[config.mk]
export PLATFORM = ihp-sg13g2
export DESIGN_NAME = dx_tri_bus_ctrl_flat
export DESIGN_NICKNAME = d
export VERILOG_FILES = /design/src/rtl/dx_tri_bus_ctrl_if.sv /design/src/rtl/dx_tri_bus_ctrl.sv /design/src/flat_wrapper.sv
export SDC_FILE = /design/constraint.sdc
export NUM_CORES = 1
export LEC_CHECK = 0
export ABC_CLOCK_PERIOD_IN_PS = 1100
export BUFFER_PORTS_ARGS = -buffer_cell sg13g2_buf_1
export CAP_MARGIN = 20
export CORE_MARGIN = 20
export CORE_UTILIZATION = 30
export CTS_CLUSTER_SIZE = 6
export DETAILED_ROUTE_END_ITERATION = 8
export GPL_ROUTABILITY_DRIVEN = 1
export PLACE_DENSITY = 0.52
export SLEW_MARGIN = 0
export SYNTH_ARGS = -nofsm -noshare
export SYNTH_HDL_FRONTEND = slang
export SYNTH_SLANG_ARGS = --single-unit
[constraint.sdc]
create_clock -name clk -period 1.1 [get_ports clk]
set_input_delay 0.275 -clock clk [delete_from_list [all_inputs] [get_ports clk]]
set_output_delay 0.275 -clock clk [all_outputs]
set_load 0.02 [all_outputs]
[src/rtl/dx_tri_bus_ctrl_if.sv]
// Command/response and IO-buffer signals of the half-duplex bus sequencer.
// master = the sequencer itself, slave = front end plus IO buffer side.
interface dx_tri_bus_ctrl_if #(
  parameter int DATA_WIDTH = 8
);
  logic                  cmd_valid;
  logic                  cmd_ready;
  logic                  cmd_wr;
  logic [DATA_WIDTH-1:0] cmd_wdata;
  logic                  rsp_valid;
  logic [DATA_WIDTH-1:0] rsp_data;
  logic                  bus_stb;
  logic [DATA_WIDTH-1:0] dio_i;
  logic [DATA_WIDTH-1:0] dio_t;
  logic [DATA_WIDTH-1:0] dio_o;

  modport master (
    input  cmd_valid, cmd_wr, cmd_wdata, dio_o,
    output cmd_ready, rsp_valid, rsp_data, bus_stb, dio_i, dio_t
  );

  modport slave (
    output cmd_valid, cmd_wr, cmd_wdata, dio_o,
    input  cmd_ready, rsp_valid, rsp_data, bus_stb, dio_i, dio_t
  );
endinterface

[src/rtl/dx_tri_bus_ctrl.sv]
// Half-duplex bus sequencer: turns write/read commands into single-cycle bus
// transfers with released turnaround cycles on every direction change.
//
//   state | meaning
//   IDLE  | bus released, waiting for a command
//   TURN  | bus released for TA_CYCLES cycles before a direction change
//   XFER  | one bus transfer cycle, bus_stb high
module dx_tri_bus_ctrl #(
  parameter int DATA_WIDTH = 8,
  parameter int TA_CYCLES  = 1
) (
  input  logic               clk,
  input  logic               rst,
  dx_tri_bus_ctrl_if.master  bus
);

  typedef enum logic [1:0] {IDLE, TURN, XFER} state_t;

  localparam logic [DATA_WIDTH-1:0] ALL_Z   = '1;
  localparam logic [3:0]            TA_LOAD = 4'(TA_CYCLES - 1);

  state_t                state;
  logic [3:0]            cnt;
  logic                  cur_wr;
  logic [DATA_WIDTH-1:0] cur_data;
  logic                  last_wr;
  logic                  last_valid;

  logic                  accept;
  logic                  go_turn;
  logic                  launch;
  logic                  l_wr;
  logic [DATA_WIDTH-1:0] l_data;

  assign accept  = bus.cmd_valid && bus.cmd_ready;
  // last_wr already reflects the transfer in flight while in XFER
  assign go_turn = last_valid && (bus.cmd_wr != last_wr) && (TA_CYCLES != 0);
  assign launch  = (state == TURN) ? (cnt == 4'd0) : (accept && !go_turn);
  assign l_wr    = (state == TURN) ? cur_wr   : bus.cmd_wr;
  assign l_data  = (state == TURN) ? cur_data : bus.cmd_wdata;

  always_ff @(posedge clk) begin
    if (rst) begin
      state         <= IDLE;
      cnt           <= '0;
      cur_wr        <= 1'b0;
      cur_data      <= '0;
      last_wr       <= 1'b0;
      last_valid    <= 1'b0;
      bus.cmd_ready <= 1'b0;
      bus.rsp_valid <= 1'b0;
      bus.rsp_data  <= '0;
      bus.bus_stb   <= 1'b0;
      bus.dio_i     <= '0;
      bus.dio_t     <= ALL_Z;
    end else begin
      bus.rsp_valid <= 1'b0;
      if (state == XFER && !cur_wr) begin
        bus.rsp_valid <= 1'b1;
        bus.rsp_data  <= bus.dio_o;
      end

      if (state != TURN && accept) begin
        cur_wr   <= bus.cmd_wr;
        cur_data <= bus.cmd_wdata;
      end

      if (launch) begin
        state         <= XFER;
        bus.bus_stb   <= 1'b1;
        bus.dio_t     <= l_wr ? '0 : ALL_Z;
        if (l_wr) bus.dio_i <= l_data;
        bus.cmd_ready <= 1'b1;
        last_wr       <= l_wr;
        last_valid    <= 1'b1;
      end else if (state == TURN) begin
        cnt <= cnt - 4'd1;
      end else if (accept) begin
        state         <= TURN;
        cnt           <= TA_LOAD;
        bus.cmd_ready <= 1'b0;
        bus.bus_stb   <= 1'b0;
        bus.dio_t     <= ALL_Z;
      end else begin
        state         <= IDLE;
        bus.cmd_ready <= 1'b1;
        bus.bus_stb   <= 1'b0;
        bus.dio_t     <= ALL_Z;
      end
    end
  end

endmodule

[src/flat_wrapper.sv]
// flat-port wrapper written by rule: the top's interface ports become plain ports
module dx_tri_bus_ctrl_flat 
#(
  parameter int DATA_WIDTH = 8,
  parameter int TA_CYCLES  = 1
)
  (clk, rst, bus_cmd_valid, bus_cmd_wr, bus_cmd_wdata, bus_dio_o, bus_cmd_ready, bus_rsp_valid, bus_rsp_data, bus_bus_stb, bus_dio_i, bus_dio_t);
  dx_tri_bus_ctrl_if #(.DATA_WIDTH(DATA_WIDTH)) bus_i ();
  input  logic clk;
  input  logic rst;
  input wire logic [$bits(bus_i.cmd_valid)-1:0] bus_cmd_valid;
  input wire logic [$bits(bus_i.cmd_wr)-1:0] bus_cmd_wr;
  input wire logic [$bits(bus_i.cmd_wdata)-1:0] bus_cmd_wdata;
  input wire logic [$bits(bus_i.dio_o)-1:0] bus_dio_o;
  output wire logic [$bits(bus_i.cmd_ready)-1:0] bus_cmd_ready;
  output wire logic [$bits(bus_i.rsp_valid)-1:0] bus_rsp_valid;
  output wire logic [$bits(bus_i.rsp_data)-1:0] bus_rsp_data;
  output wire logic [$bits(bus_i.bus_stb)-1:0] bus_bus_stb;
  output wire logic [$bits(bus_i.dio_i)-1:0] bus_dio_i;
  output wire logic [$bits(bus_i.dio_t)-1:0] bus_dio_t;
  assign bus_i.cmd_valid = bus_cmd_valid;
  assign bus_i.cmd_wr = bus_cmd_wr;
  assign bus_i.cmd_wdata = bus_cmd_wdata;
  assign bus_i.dio_o = bus_dio_o;
  assign bus_cmd_ready = bus_i.cmd_ready;
  assign bus_rsp_valid = bus_i.rsp_valid;
  assign bus_rsp_data = bus_i.rsp_data;
  assign bus_bus_stb = bus_i.bus_stb;
  assign bus_dio_i = bus_i.dio_i;
  assign bus_dio_t = bus_i.dio_t;
  dx_tri_bus_ctrl #(.DATA_WIDTH(DATA_WIDTH), .TA_CYCLES(TA_CYCLES)) u_core (.clk(clk), .rst(rst), .bus(bus_i));
endmodule
==> results.sh, run 1 <==
export IMPL_status="complete, no violations"
export IMPL_p_clk_share_pct=22.7
export IMPL_fp_dieH_um=141.5
export IMPL_wirelength_um=5915
export IMPL_start_kind="flop"
export IMPL_min_delay_start="bus_dio_o[6]"
export IMPL_cts_path_max_buffers=2
export IMPL_row_count=26
export IMPL_ant_nets=0
export IMPL_rsz0062_at_grt="false"
export IMPL_leakage_nw=386.7
export IMPL_placed_cells=273
export IMPL_antenna_cells=0
export IMPL_firstDrtPassIters=4
export IMPL_synth_flop_cell="dfrbpq_1"
export IMPL_start_util_pct=31.02
export IMPL_viasPerCell=4.930
export IMPL_die_w_um=141.5
export IMPL_reg2reg_to="u_core.bus.dio_i[5]"
export IMPL_fanout_violations=0
export IMPL_preCtsSetupSlack_ns=0.02332
export IMPL_cts_setup_buffers=0
export IMPL_worst_pin_slew_ns=0.1883
export IMPL_skew_ns=0.004638
export IMPL_yosys_top_cells_area="dfrbpq_1 (57%), nand2_1 (7.1%), a21oi_1 (6.8%)"
export IMPL_place_area_sq_um=3721
export IMPL_setup_viol=0
export IMPL_synth_area_per_cell_sq_um=16.78
export IMPL_clkTransAtPathRegs_ns=0.04
export IMPL_cts_htree_levels=3
export IMPL_setup_tns_final_ns=0
export IMPL_timing_rr_start="u_core.state[1]"
export IMPL_rrSetupSlack_ns=0.10
export IMPL_fill_cells=659
export IMPL_ir_worst_vdd_mv=6.419
export IMPL_ys_top_cells_by_count="dfrbpq_1 (36), nand2_1 (30), a21oi_1 (23), inv_1 (20)"
export IMPL_critPathKind="reg2reg"
export IMPL_r2r_cells=5
export IMPL_cts_buffers=9
export IMPL_track_usage_pct=4.448
export IMPL_yosysTopAreaCell="dfrbpq_1"
export IMPL_regArea_sq_um=1764
export IMPL_end_kind="flop"
export IMPL_nNetsFinal=304
export IMPL_max_slew_margin_pct=92.49
export IMPL_cp_arrival_ns=1.08
export IMPL_switching_share_pct=17.62
export IMPL_grt_pass1_vias=1491
export IMPL_switchingPower_mw=0.4817
export IMPL_syn_inst=184
export IMPL_holdPathEnd="u_core.bus.rsp_data[6]"
export IMPL_grt_max_degree=9
export IMPL_synth_top_cell_area_share_pct=57.11
export IMPL_vias=1410
export IMPL_internal_power_mw=2.252
export IMPL_synth_area_sq_um=3088
export IMPL_fin_area_sq_um=3874
export IMPL_crit_start="u_core.state[1]"
export IMPL_root_buffer="buf_4"
export IMPL_ys_seq_area_share_pct=57.11
export IMPL_multi_input_area_sq_um=1067
export IMPL_whs_path_depth=3
export IMPL_final_max_slew_viol_count=0
export IMPL_instances_no_fill=286
export IMPL_numClockSinks=36
export IMPL_cts_hold_buf=0
export IMPL_synth_cell_types=28
export IMPL_place_hpwl_um=4752
export IMPL_io_buffers=46
export IMPL_worstSkewPairLatency_ns=0.23
export IMPL_wl_per_cell_um=20.68
export IMPL_pin_count=47
export IMPL_synth_seq_cells=36
export IMPL_synth_most_common_cell="dfrbpq_1"
export IMPL_route_detailed_drc=0
export IMPL_drv_cap=0
export IMPL_final_util_pct=38.92
export IMPL_required_ns=1.19
export IMPL_drtIter0Drc=67
export IMPL_drive_gt1_share_pct=7.692
export IMPL_grt_pass1_wl_um=9345
export IMPL_fin_crit_ns=0.9989
export IMPL_tritoncts="done"
export IMPL_setup_ws_ns=0.1011
export IMPL_powerDensity_nw_per_um2=705.8
export IMPL_period_share_pct=90.81
export IMPL_clock_fmax_mhz=1001
export IMPL_postCtsResizedCells=0
export IMPL_nWellTaps=0
export IMPL_worstHoldPathType="in2reg"
export IMPL_core_sq_um=9954
export IMPL_syn2layout_area_growth_pct=25.44
export IMPL_yosys_warnings=1
export IMPL_p_seq_share_pct=68.5
export IMPL_globalplace_congestion=0.5087
export IMPL_dieArea_sq_um=20010
export IMPL_antenna_found_initial=0
export IMPL_finalHoldViolCount=0
export IMPL_overflow=0
export IMPL_p_comb_share_pct=8.8
export IMPL_worstPathMaxFanout=7
worst max-delay path: stages (launching register included):
cell and delay [ns]:
dfrbpq_1 0.22, nand2b_2 0.15, nand4_1 0.14, nor2b_2 0.13, buf_4 0.09, a221oi_1 0.13
cell usage in the layout (no fill, tap or decap), types with 2 or more instances in the layout:
cell type / Yosys / routed
buf_1: 11 / 62
buf_4: 1 / 12
nor2b_2: 2 / 2
nor2_1: 4 / 4
nand2_1: 30 / 30
a21o_1: 2 / 2
nand3_1: 2 / 2
tiehi: 1 / 36
nand2b_1: 11 / 11
a21oi_1: 23 / 23
and2_1: 4 / 4
inv_1: 20 / 24
o21ai_1: 11 / 11
nor2_2: 2 / 2
nand4_1: 3 / 3
buf_2: 0 / 3
a221oi_1: 9 / 9
dfrbpq_1: 36 / 36
per-layer routing:
metal   vias up  routed length [um]  GRT usage, %
Metal1      802                   -             -
Metal2      593                3184         10.86
Metal3       15                2653         7.349
Metal4        0                  77             0
Metal5        -                   0             0
sequential cells by signal (all words and copies together), names as in the netlist:
register              cells
u_core.bus.dio_i          8
u_core.bus.rsp_data       8
u_core.cur_data           8
u_core.cnt                4
u_core.state              2
u_core.bus.cmd_ready      1
u_core.bus.dio_t          1
u_core.bus.rsp_valid      1
u_core.cur_wr             1
u_core.last_valid         1
u_core.last_wr            1
layout make-up:
| cell class | count | area share, % |
|---|---|---|
| flip-flops and latches | 36 | 45.53 |
| multi-input cells | 113 | 27.54 |
| repair buffers | 68 | 13.44 |
| tie cells | 36 | 6.745 |
| clock buffers | 9 | 3.372 |
| inverters | 20 | 2.810 |
| clock inverters | 4 | 0.5621 |
worst max path at each step:
stage,end,slack (ns),cells past startpoint
floorplan,u_core.bus.dio_i[0],0.08,6
global placement,u_core.bus.dio_i[3],0.03,6
detailed placement,u_core.bus.dio_i[5],0.02,6
CTS,u_core.bus.dio_i[5],0.09,5
global route,u_core.bus.dio_i[4],0.01,5
finish,u_core.bus.dio_i[5],0.10,5
power groups by stage:
stage / clock, mW / combinational [mW] / sequential, mW
2_1_floorplan: 0 / 0.131 / 1.91
3_3_place_gp: 0 / 0.243 / 1.89
3_5_place_dp: 0 / 0.244 / 1.90
4_1_cts: 0.645 / 0.245 / 1.87
5_1_grt: 0.697 / 0.273 / 1.88
6_report: 0.621 / 0.240 / 1.87
metrics by stage:
| step | hold slack (ns) | power, mW |
|---|---|---|
| finish | 0.2101 | 2.734 |
| global route | 0.1905 | 2.847 |
| CTS | 0.2000 | 2.764 |
| detailed placement | 0.2882 | 2.139 |
| global placement | 0.2879 | 2.137 |
| floorplan | 0.2751 | 2.045 |
kinds of logic after synthesis:
family          synth area share [%]
compound gates                 15.04
other cells                   0.2350
xor+xnor                      0.4700
buf+inv                        8.108
flops                          57.11
simple gates                   19.04
Power figures use the tool's default switching activity.
==> run 2, diff against run 1 <==
Settings changed: ABC_CLOCK_PERIOD_IN_PS 1100 to 1250, CORE_MARGIN 20 to 18.
Clock period 1.1 ns to 1.25 ns, I/O delays scaled along.
==> run 2 against run 1 <==
Against the previous run: wire length decreased by 3.3%; count of clock-buffer cells in the layout unchanged; fmax decreased by 4.1%; highest routed layer unchanged; critical endpoint is now u_core.bus.dio_i[7]; total power decreased by 12%; cell count decreased by 3.1%; sequential power decreased by 12%; design area decreased by 2.1%; clock power decreased by 10%; clock skew increased by 0.0018 ns; utilization decreased by 0.64 points.
==> results.sh, run 2 (synthesis gave the netlist of run 1 again) <==
export IMPL_place_hpwl_um=4542
export IMPL_cts_htree_levels=3
export IMPL_timing_rr_start="u_core.state[0]"
export IMPL_drive_gt1_share_pct=6.859
export IMPL_r2r_cells=5
export IMPL_holdPathEnd="u_core.bus.rsp_data[3]"
export IMPL_reg_top3="u_core.bus.dio_i (8), u_core.bus.rsp_data (8), u_core.cur_data (8)"
export IMPL_status="complete, no violations"
export IMPL_setup_ws_ns=0.2082
export IMPL_antenna_cells=0
export IMPL_clkTransAtPathRegs_ns=0.04
export IMPL_multi_input_area_sq_um=1067
export IMPL_dieArea_sq_um=18890
export IMPL_rrSetupSlack_ns=0.21
export IMPL_row_count=26
export IMPL_fin_area_sq_um=3792
export IMPL_nWellTaps=0
export IMPL_place_area_sq_um=3640
export IMPL_die_w_um=137.5
export IMPL_drv_cap=0
export IMPL_leakage_nw=384.8
export IMPL_root_buffer="buf_4"
export IMPL_tritoncts="done"
export IMPL_finalHoldViolCount=0
export IMPL_overflow=0
export IMPL_rsz0062_at_grt="false"
export IMPL_worstSkewPairLatency_ns=0.23
export IMPL_cts_setup_buffers=0
export IMPL_syn2layout_area_growth_pct=22.80
export IMPL_setup_tns_final_ns=0
export IMPL_route_detailed_drc=0
export IMPL_whs_path_depth=3
export IMPL_core_sq_um=9907
export IMPL_pin_count=47
export IMPL_track_usage_pct=4.470
export IMPL_regArea_sq_um=1764
export IMPL_min_delay_start="bus_dio_o[3]"
export IMPL_viasPerCell=5.036
export IMPL_worstPathMaxFanout=6
export IMPL_final_max_slew_viol_count=0
export IMPL_fanout_violations=0
export IMPL_firstDrtPassIters=4
export IMPL_final_cell_mix="buf_1 (56), dfrbpq_1 (36), tiehi (36)"
export IMPL_worst_pin_slew_ns=0.2604
export IMPL_grt_pass1_wl_um=9208
export IMPL_skew_ns=0.006393
export IMPL_cts_hold_buf=0
export IMPL_cp_arrival_ns=1.12
export IMPL_start_kind="flop"
export IMPL_nNetsFinal=295
export IMPL_wl_per_cell_um=20.65
export IMPL_critPathKind="reg2reg"
export IMPL_grt_max_degree=9
export IMPL_mostFrequentLayoutCell="buf_1"
export IMPL_fp_dieH_um=137.5
export IMPL_antenna_found_initial=0
export IMPL_start_util_pct=31.17
export IMPL_fin_crit_ns=1.042
export IMPL_max_slew_margin_pct=89.62
export IMPL_drtIter0Drc=92
export IMPL_period_share_pct=83.34
export IMPL_cts_buffers=9
export IMPL_powerDensity_nw_per_um2=634.3
export IMPL_vias=1395
export IMPL_fill_cells=671
export IMPL_io_buffers=46
export IMPL_ant_nets=0
export IMPL_end_kind="flop"
export IMPL_cts_path_max_buffers=2
export IMPL_numClockSinks=36
export IMPL_worstHoldPathType="in2reg"
export IMPL_reg2reg_to="u_core.bus.dio_i[7]"
export IMPL_grt_pass1_vias=1481
export IMPL_clock_fmax_mhz=959.9
export IMPL_postCtsResizedCells=0
export IMPL_ir_worst_vdd_mv=3.106
export IMPL_required_ns=1.33
export IMPL_preCtsSetupSlack_ns=0.06316
export IMPL_setup_viol=0
export IMPL_globalplace_congestion=0.4842
export IMPL_wirelength_um=5721
==> run 2: stage by stage <==
stage / hold WS (ns) / instances / utilization (%) / power, mW
4_1_cts: 0.2387 / 277 / 38.28 / 2.428
2_1_floorplan: 0.2751 / 219 / - / 1.800
5_1_grt: 0.2372 / 277 / 38.28 / 2.501
3_5_place_dp: 0.2884 / 264 / 36.74 / 1.872
6_report: 0.2495 / 277 / 38.28 / 2.405
3_3_place_gp: 0.2856 / 264 / 36.74 / 1.872
==> run 2: where the power goes <==
group          internal [mW]  switching, mW  total (mW)
registers               1.63         0.0220        1.65
clock network          0.273          0.282       0.556
logic                 0.0748          0.127       0.202
==> run 2: worst max-delay path by stage <==
stage / startpoint / to / slack, ns / cells past startpoint
after detailed placement: bus_cmd_valid / u_core.bus.dio_i[3] / 0.06 / 6
final: u_core.state[0] / u_core.bus.dio_i[7] / 0.21 / 5
after CTS: u_core.state[0] / u_core.bus.dio_i[3] / 0.21 / 5
after global routing: u_core.state[1] / u_core.bus.dio_i[3] / 0.09 / 5
after floorplan: bus_cmd_valid / u_core.bus.dio_i[0] / 0.21 / 6
after global placement: bus_cmd_valid / u_core.bus.dio_i[3] / 0.11 / 6
==> run 2: routing by layer <==
layer   wire, um  track usage (%)  vias to the layer above  part of all wire [%]
Metal5         0                0                        -                     0
Metal4       137                0                        0                   2.4
Metal3      2555            7.030                       29                    45
Metal2      3028            11.40                      583                    53
Metal1         -                -                      783                     -
==> run 2: worst max-delay path, cell delays in order, from the launching register on <==
cell      delay [ns]
dfrbpq_1        0.23
nor2b_2         0.18
and4_1          0.19
nor2b_2         0.07
buf_4           0.10
a221oi_1        0.13
==> run 2: layout make-up <==
cell class / instances / area share [%]
Timing Repair Buffer: 59 / 11.58
Clock buffer: 9 / 3.445
Inverter: 20 / 2.871
Clock inverter: 4 / 0.5742
Sequential cell: 36 / 46.51
Tie cell: 36 / 6.890
Multi-Input combinational cell: 113 / 28.13
==> run 3, diff against run 2 <==
Settings changed: ABC_CLOCK_PERIOD_IN_PS 1250 to 900, PLACE_DENSITY 0.52 to 0.54.
Clock period 1.25 ns to 0.9 ns, I/O delays scaled along.
==> run 3 against run 2 <==
Against the previous run: the flow now finishes with violations (setup timing); first-iteration DRC count decreased by 38%; hold slack worse by 0.080 ns; die area stayed put; clock power up 43%; utilization up 4.5 points; highest routed layer unchanged; largest cell class unchanged; sequential cell count is the same; worst setup slack got worse by 0.25 ns; global-route usage increased by 0.22 points; total power grew 44%; fmax up 11%; cell count is 9.7% higher; design area is 12% higher.
==> results.sh, run 3 (synthesis gave the netlist of run 1 again) <==
export IMPL_period_share_pct=104.2
export IMPL_core_sq_um=9907
export IMPL_reg_top3="u_core.bus.dio_i (8), u_core.bus.rsp_data (8), u_core.cur_data (8)"
export IMPL_fp_dieH_um=137.5
export IMPL_drive_gt1_share_pct=21.38
export IMPL_cpPeakStageDelay_ns=0.24
export IMPL_firstDrtPassIters=4
export IMPL_fanout_violations=0
export IMPL_nNetsFinal=320
export IMPL_status="finished with violations"
export IMPL_tritoncts="done"
export IMPL_overflow=0
export IMPL_nWellTaps=0
export IMPL_worst_pin_slew_ns=0.2121
export IMPL_final_max_slew_viol_count=0
export IMPL_start_util_pct=31.17
export IMPL_track_usage_pct=4.686
export IMPL_cpLargestDelayFamily="compound AO/OA/AOI/OAI gates"
export IMPL_route_detailed_drc=0
export IMPL_fin_crit_ns=0.9382
export IMPL_max_slew_margin_pct=91.54
export IMPL_root_buffer="buf_4"
export IMPL_multi_input_area_sq_um=1161
export IMPL_wirelength_um=6192
export IMPL_grt_pass1_wl_um=9770
export IMPL_worstPathMaxFanout=3
export IMPL_skew_ns=0.006862
export IMPL_path_cells="buf_1 -> xor2_1 -> a221oi_1 -> a21oi_2 -> and2_1"
export IMPL_crit_slowest_cell="a221oi_1"
export IMPL_regArea_sq_um=1773
export IMPL_antenna_cells=0
export IMPL_rsz0062_at_grt="true"
export IMPL_io_buffers=46
export IMPL_ir_worst_vdd_mv=4.889
export IMPL_grt_max_degree=9
export IMPL_end_kind="flop"
export IMPL_leakage_nw=368.3
export IMPL_place_hpwl_um=4776
export IMPL_powerDensity_nw_per_um2=815.1
export IMPL_grt_pass1_vias=1550
export IMPL_cp_arrival_ns=1.05
export IMPL_cts_htree_levels=3
export IMPL_clock_fmax_mhz=1066
export IMPL_globalplace_congestion=0.4909
export IMPL_cts_path_max_buffers=2
export IMPL_antenna_found_initial=0
export IMPL_rrSetupSlack_ns=-0.04
export IMPL_path_buf_inv=1
export IMPL_pin_count=47
export IMPL_drv_cap=0
export IMPL_mostFrequentLayoutCell="buf_1"
export IMPL_start_kind="flop"
export IMPL_setup_viol=5
export IMPL_drtIter0Drc=57
export IMPL_worstSkewPairLatency_ns=0.23
export IMPL_final_cell_mix="buf_1 (61), tiehi (36), dfrbpq_1 (31)"
export IMPL_required_ns=1.02
export IMPL_cts_buffers=9
export IMPL_fin_area_sq_um=4238
export IMPL_row_count=26
export IMPL_violations="setup timing"
export IMPL_dieArea_sq_um=18890
export IMPL_numClockSinks=36
export IMPL_wl_per_cell_um=20.37
export IMPL_clkTransAtPathRegs_ns=0.04
export IMPL_cts_hold_buf=0
export IMPL_fill_cells=638
export IMPL_critPathKind="reg2reg"
export IMPL_worstHoldPathType="in2reg"
export IMPL_syn2layout_area_growth_pct=37.25
export IMPL_place_area_sq_um=3807
export IMPL_die_w_um=137.5
export IMPL_ant_nets=0
export IMPL_viasPerCell=4.882
export IMPL_setup_ws_ns=-0.03822
export IMPL_vias=1484
export IMPL_setup_tns_final_ns=-0.1163
export IMPL_finalHoldViolCount=0
==> run 3: path summary, 6_finish.rpt <==
| kind | end | depth (start not counted) | from |
|---|---|---|---|
| setup reg to reg | u_core.state[0] | 5 | u_core.last_wr |
| hold / removal | u_core.bus.rsp_data[3] | 3 | bus_dio_o[3] |
| hold reg to reg | u_core.bus.dio_i[2] | 2 | u_core.cur_data[2] |
| setup / recovery | u_core.state[0] | 5 | u_core.last_wr |
==> run 3: final cells by class <==
| cell class | instances | share of cell area [%] |
|---|---|---|
| timing repair buffer | 84 | 18.11 |
| clock buffer | 11 | 3.425 |
| sequential | 36 | 41.82 |
| inverter | 20 | 2.568 |
| clock inverter | 4 | 0.5137 |
| tie | 36 | 6.164 |
| multi-input combinational | 113 | 27.40 |
==> run 3: where the power goes <==
part	switching, mW	internal, mW
Clock	0.388	0.404
Sequential	0.0254	2.26
Combinational	0.211	0.163
==> run 3: what timing repair did <==
action	CTS	global route
setup endpoints to repair	24	41
pin swaps	0	12
gates resized for setup	13	34
gates cloned	0	0
setup buffers	0	6
==> run 3: worst min-delay path: stages <==
cell,delay [ns]
buf_1,0.05
nand2_1,0.03
a21oi_1,0.05
==> run 3: metal layers <==
metal   vias to the layer above  wire length, um  global-route usage, %
Metal5                        -                0                      0
Metal4                        0              104                      0
Metal3                       22             2569                  7.049
Metal2                      624             3518                  12.38
Metal1                      838                -                      -
==> run 3: through the flow <==
stage	power, mW	hold slack [ns]	util (%)	setup WS (ns)	std cells
2_1_floorplan	2.502	0.2751	-	-0.06229	219
3_3_place_gp	2.628	0.2837	38.42	-0.1310	283
3_5_place_dp	2.632	0.2882	38.42	-0.1321	283
4_1_cts	3.443	0.1530	40.38	-0.007494	298
5_1_grt	3.606	0.1502	42.78	-0.1042	304
6_report	3.455	0.1691	42.78	-0.03822	304
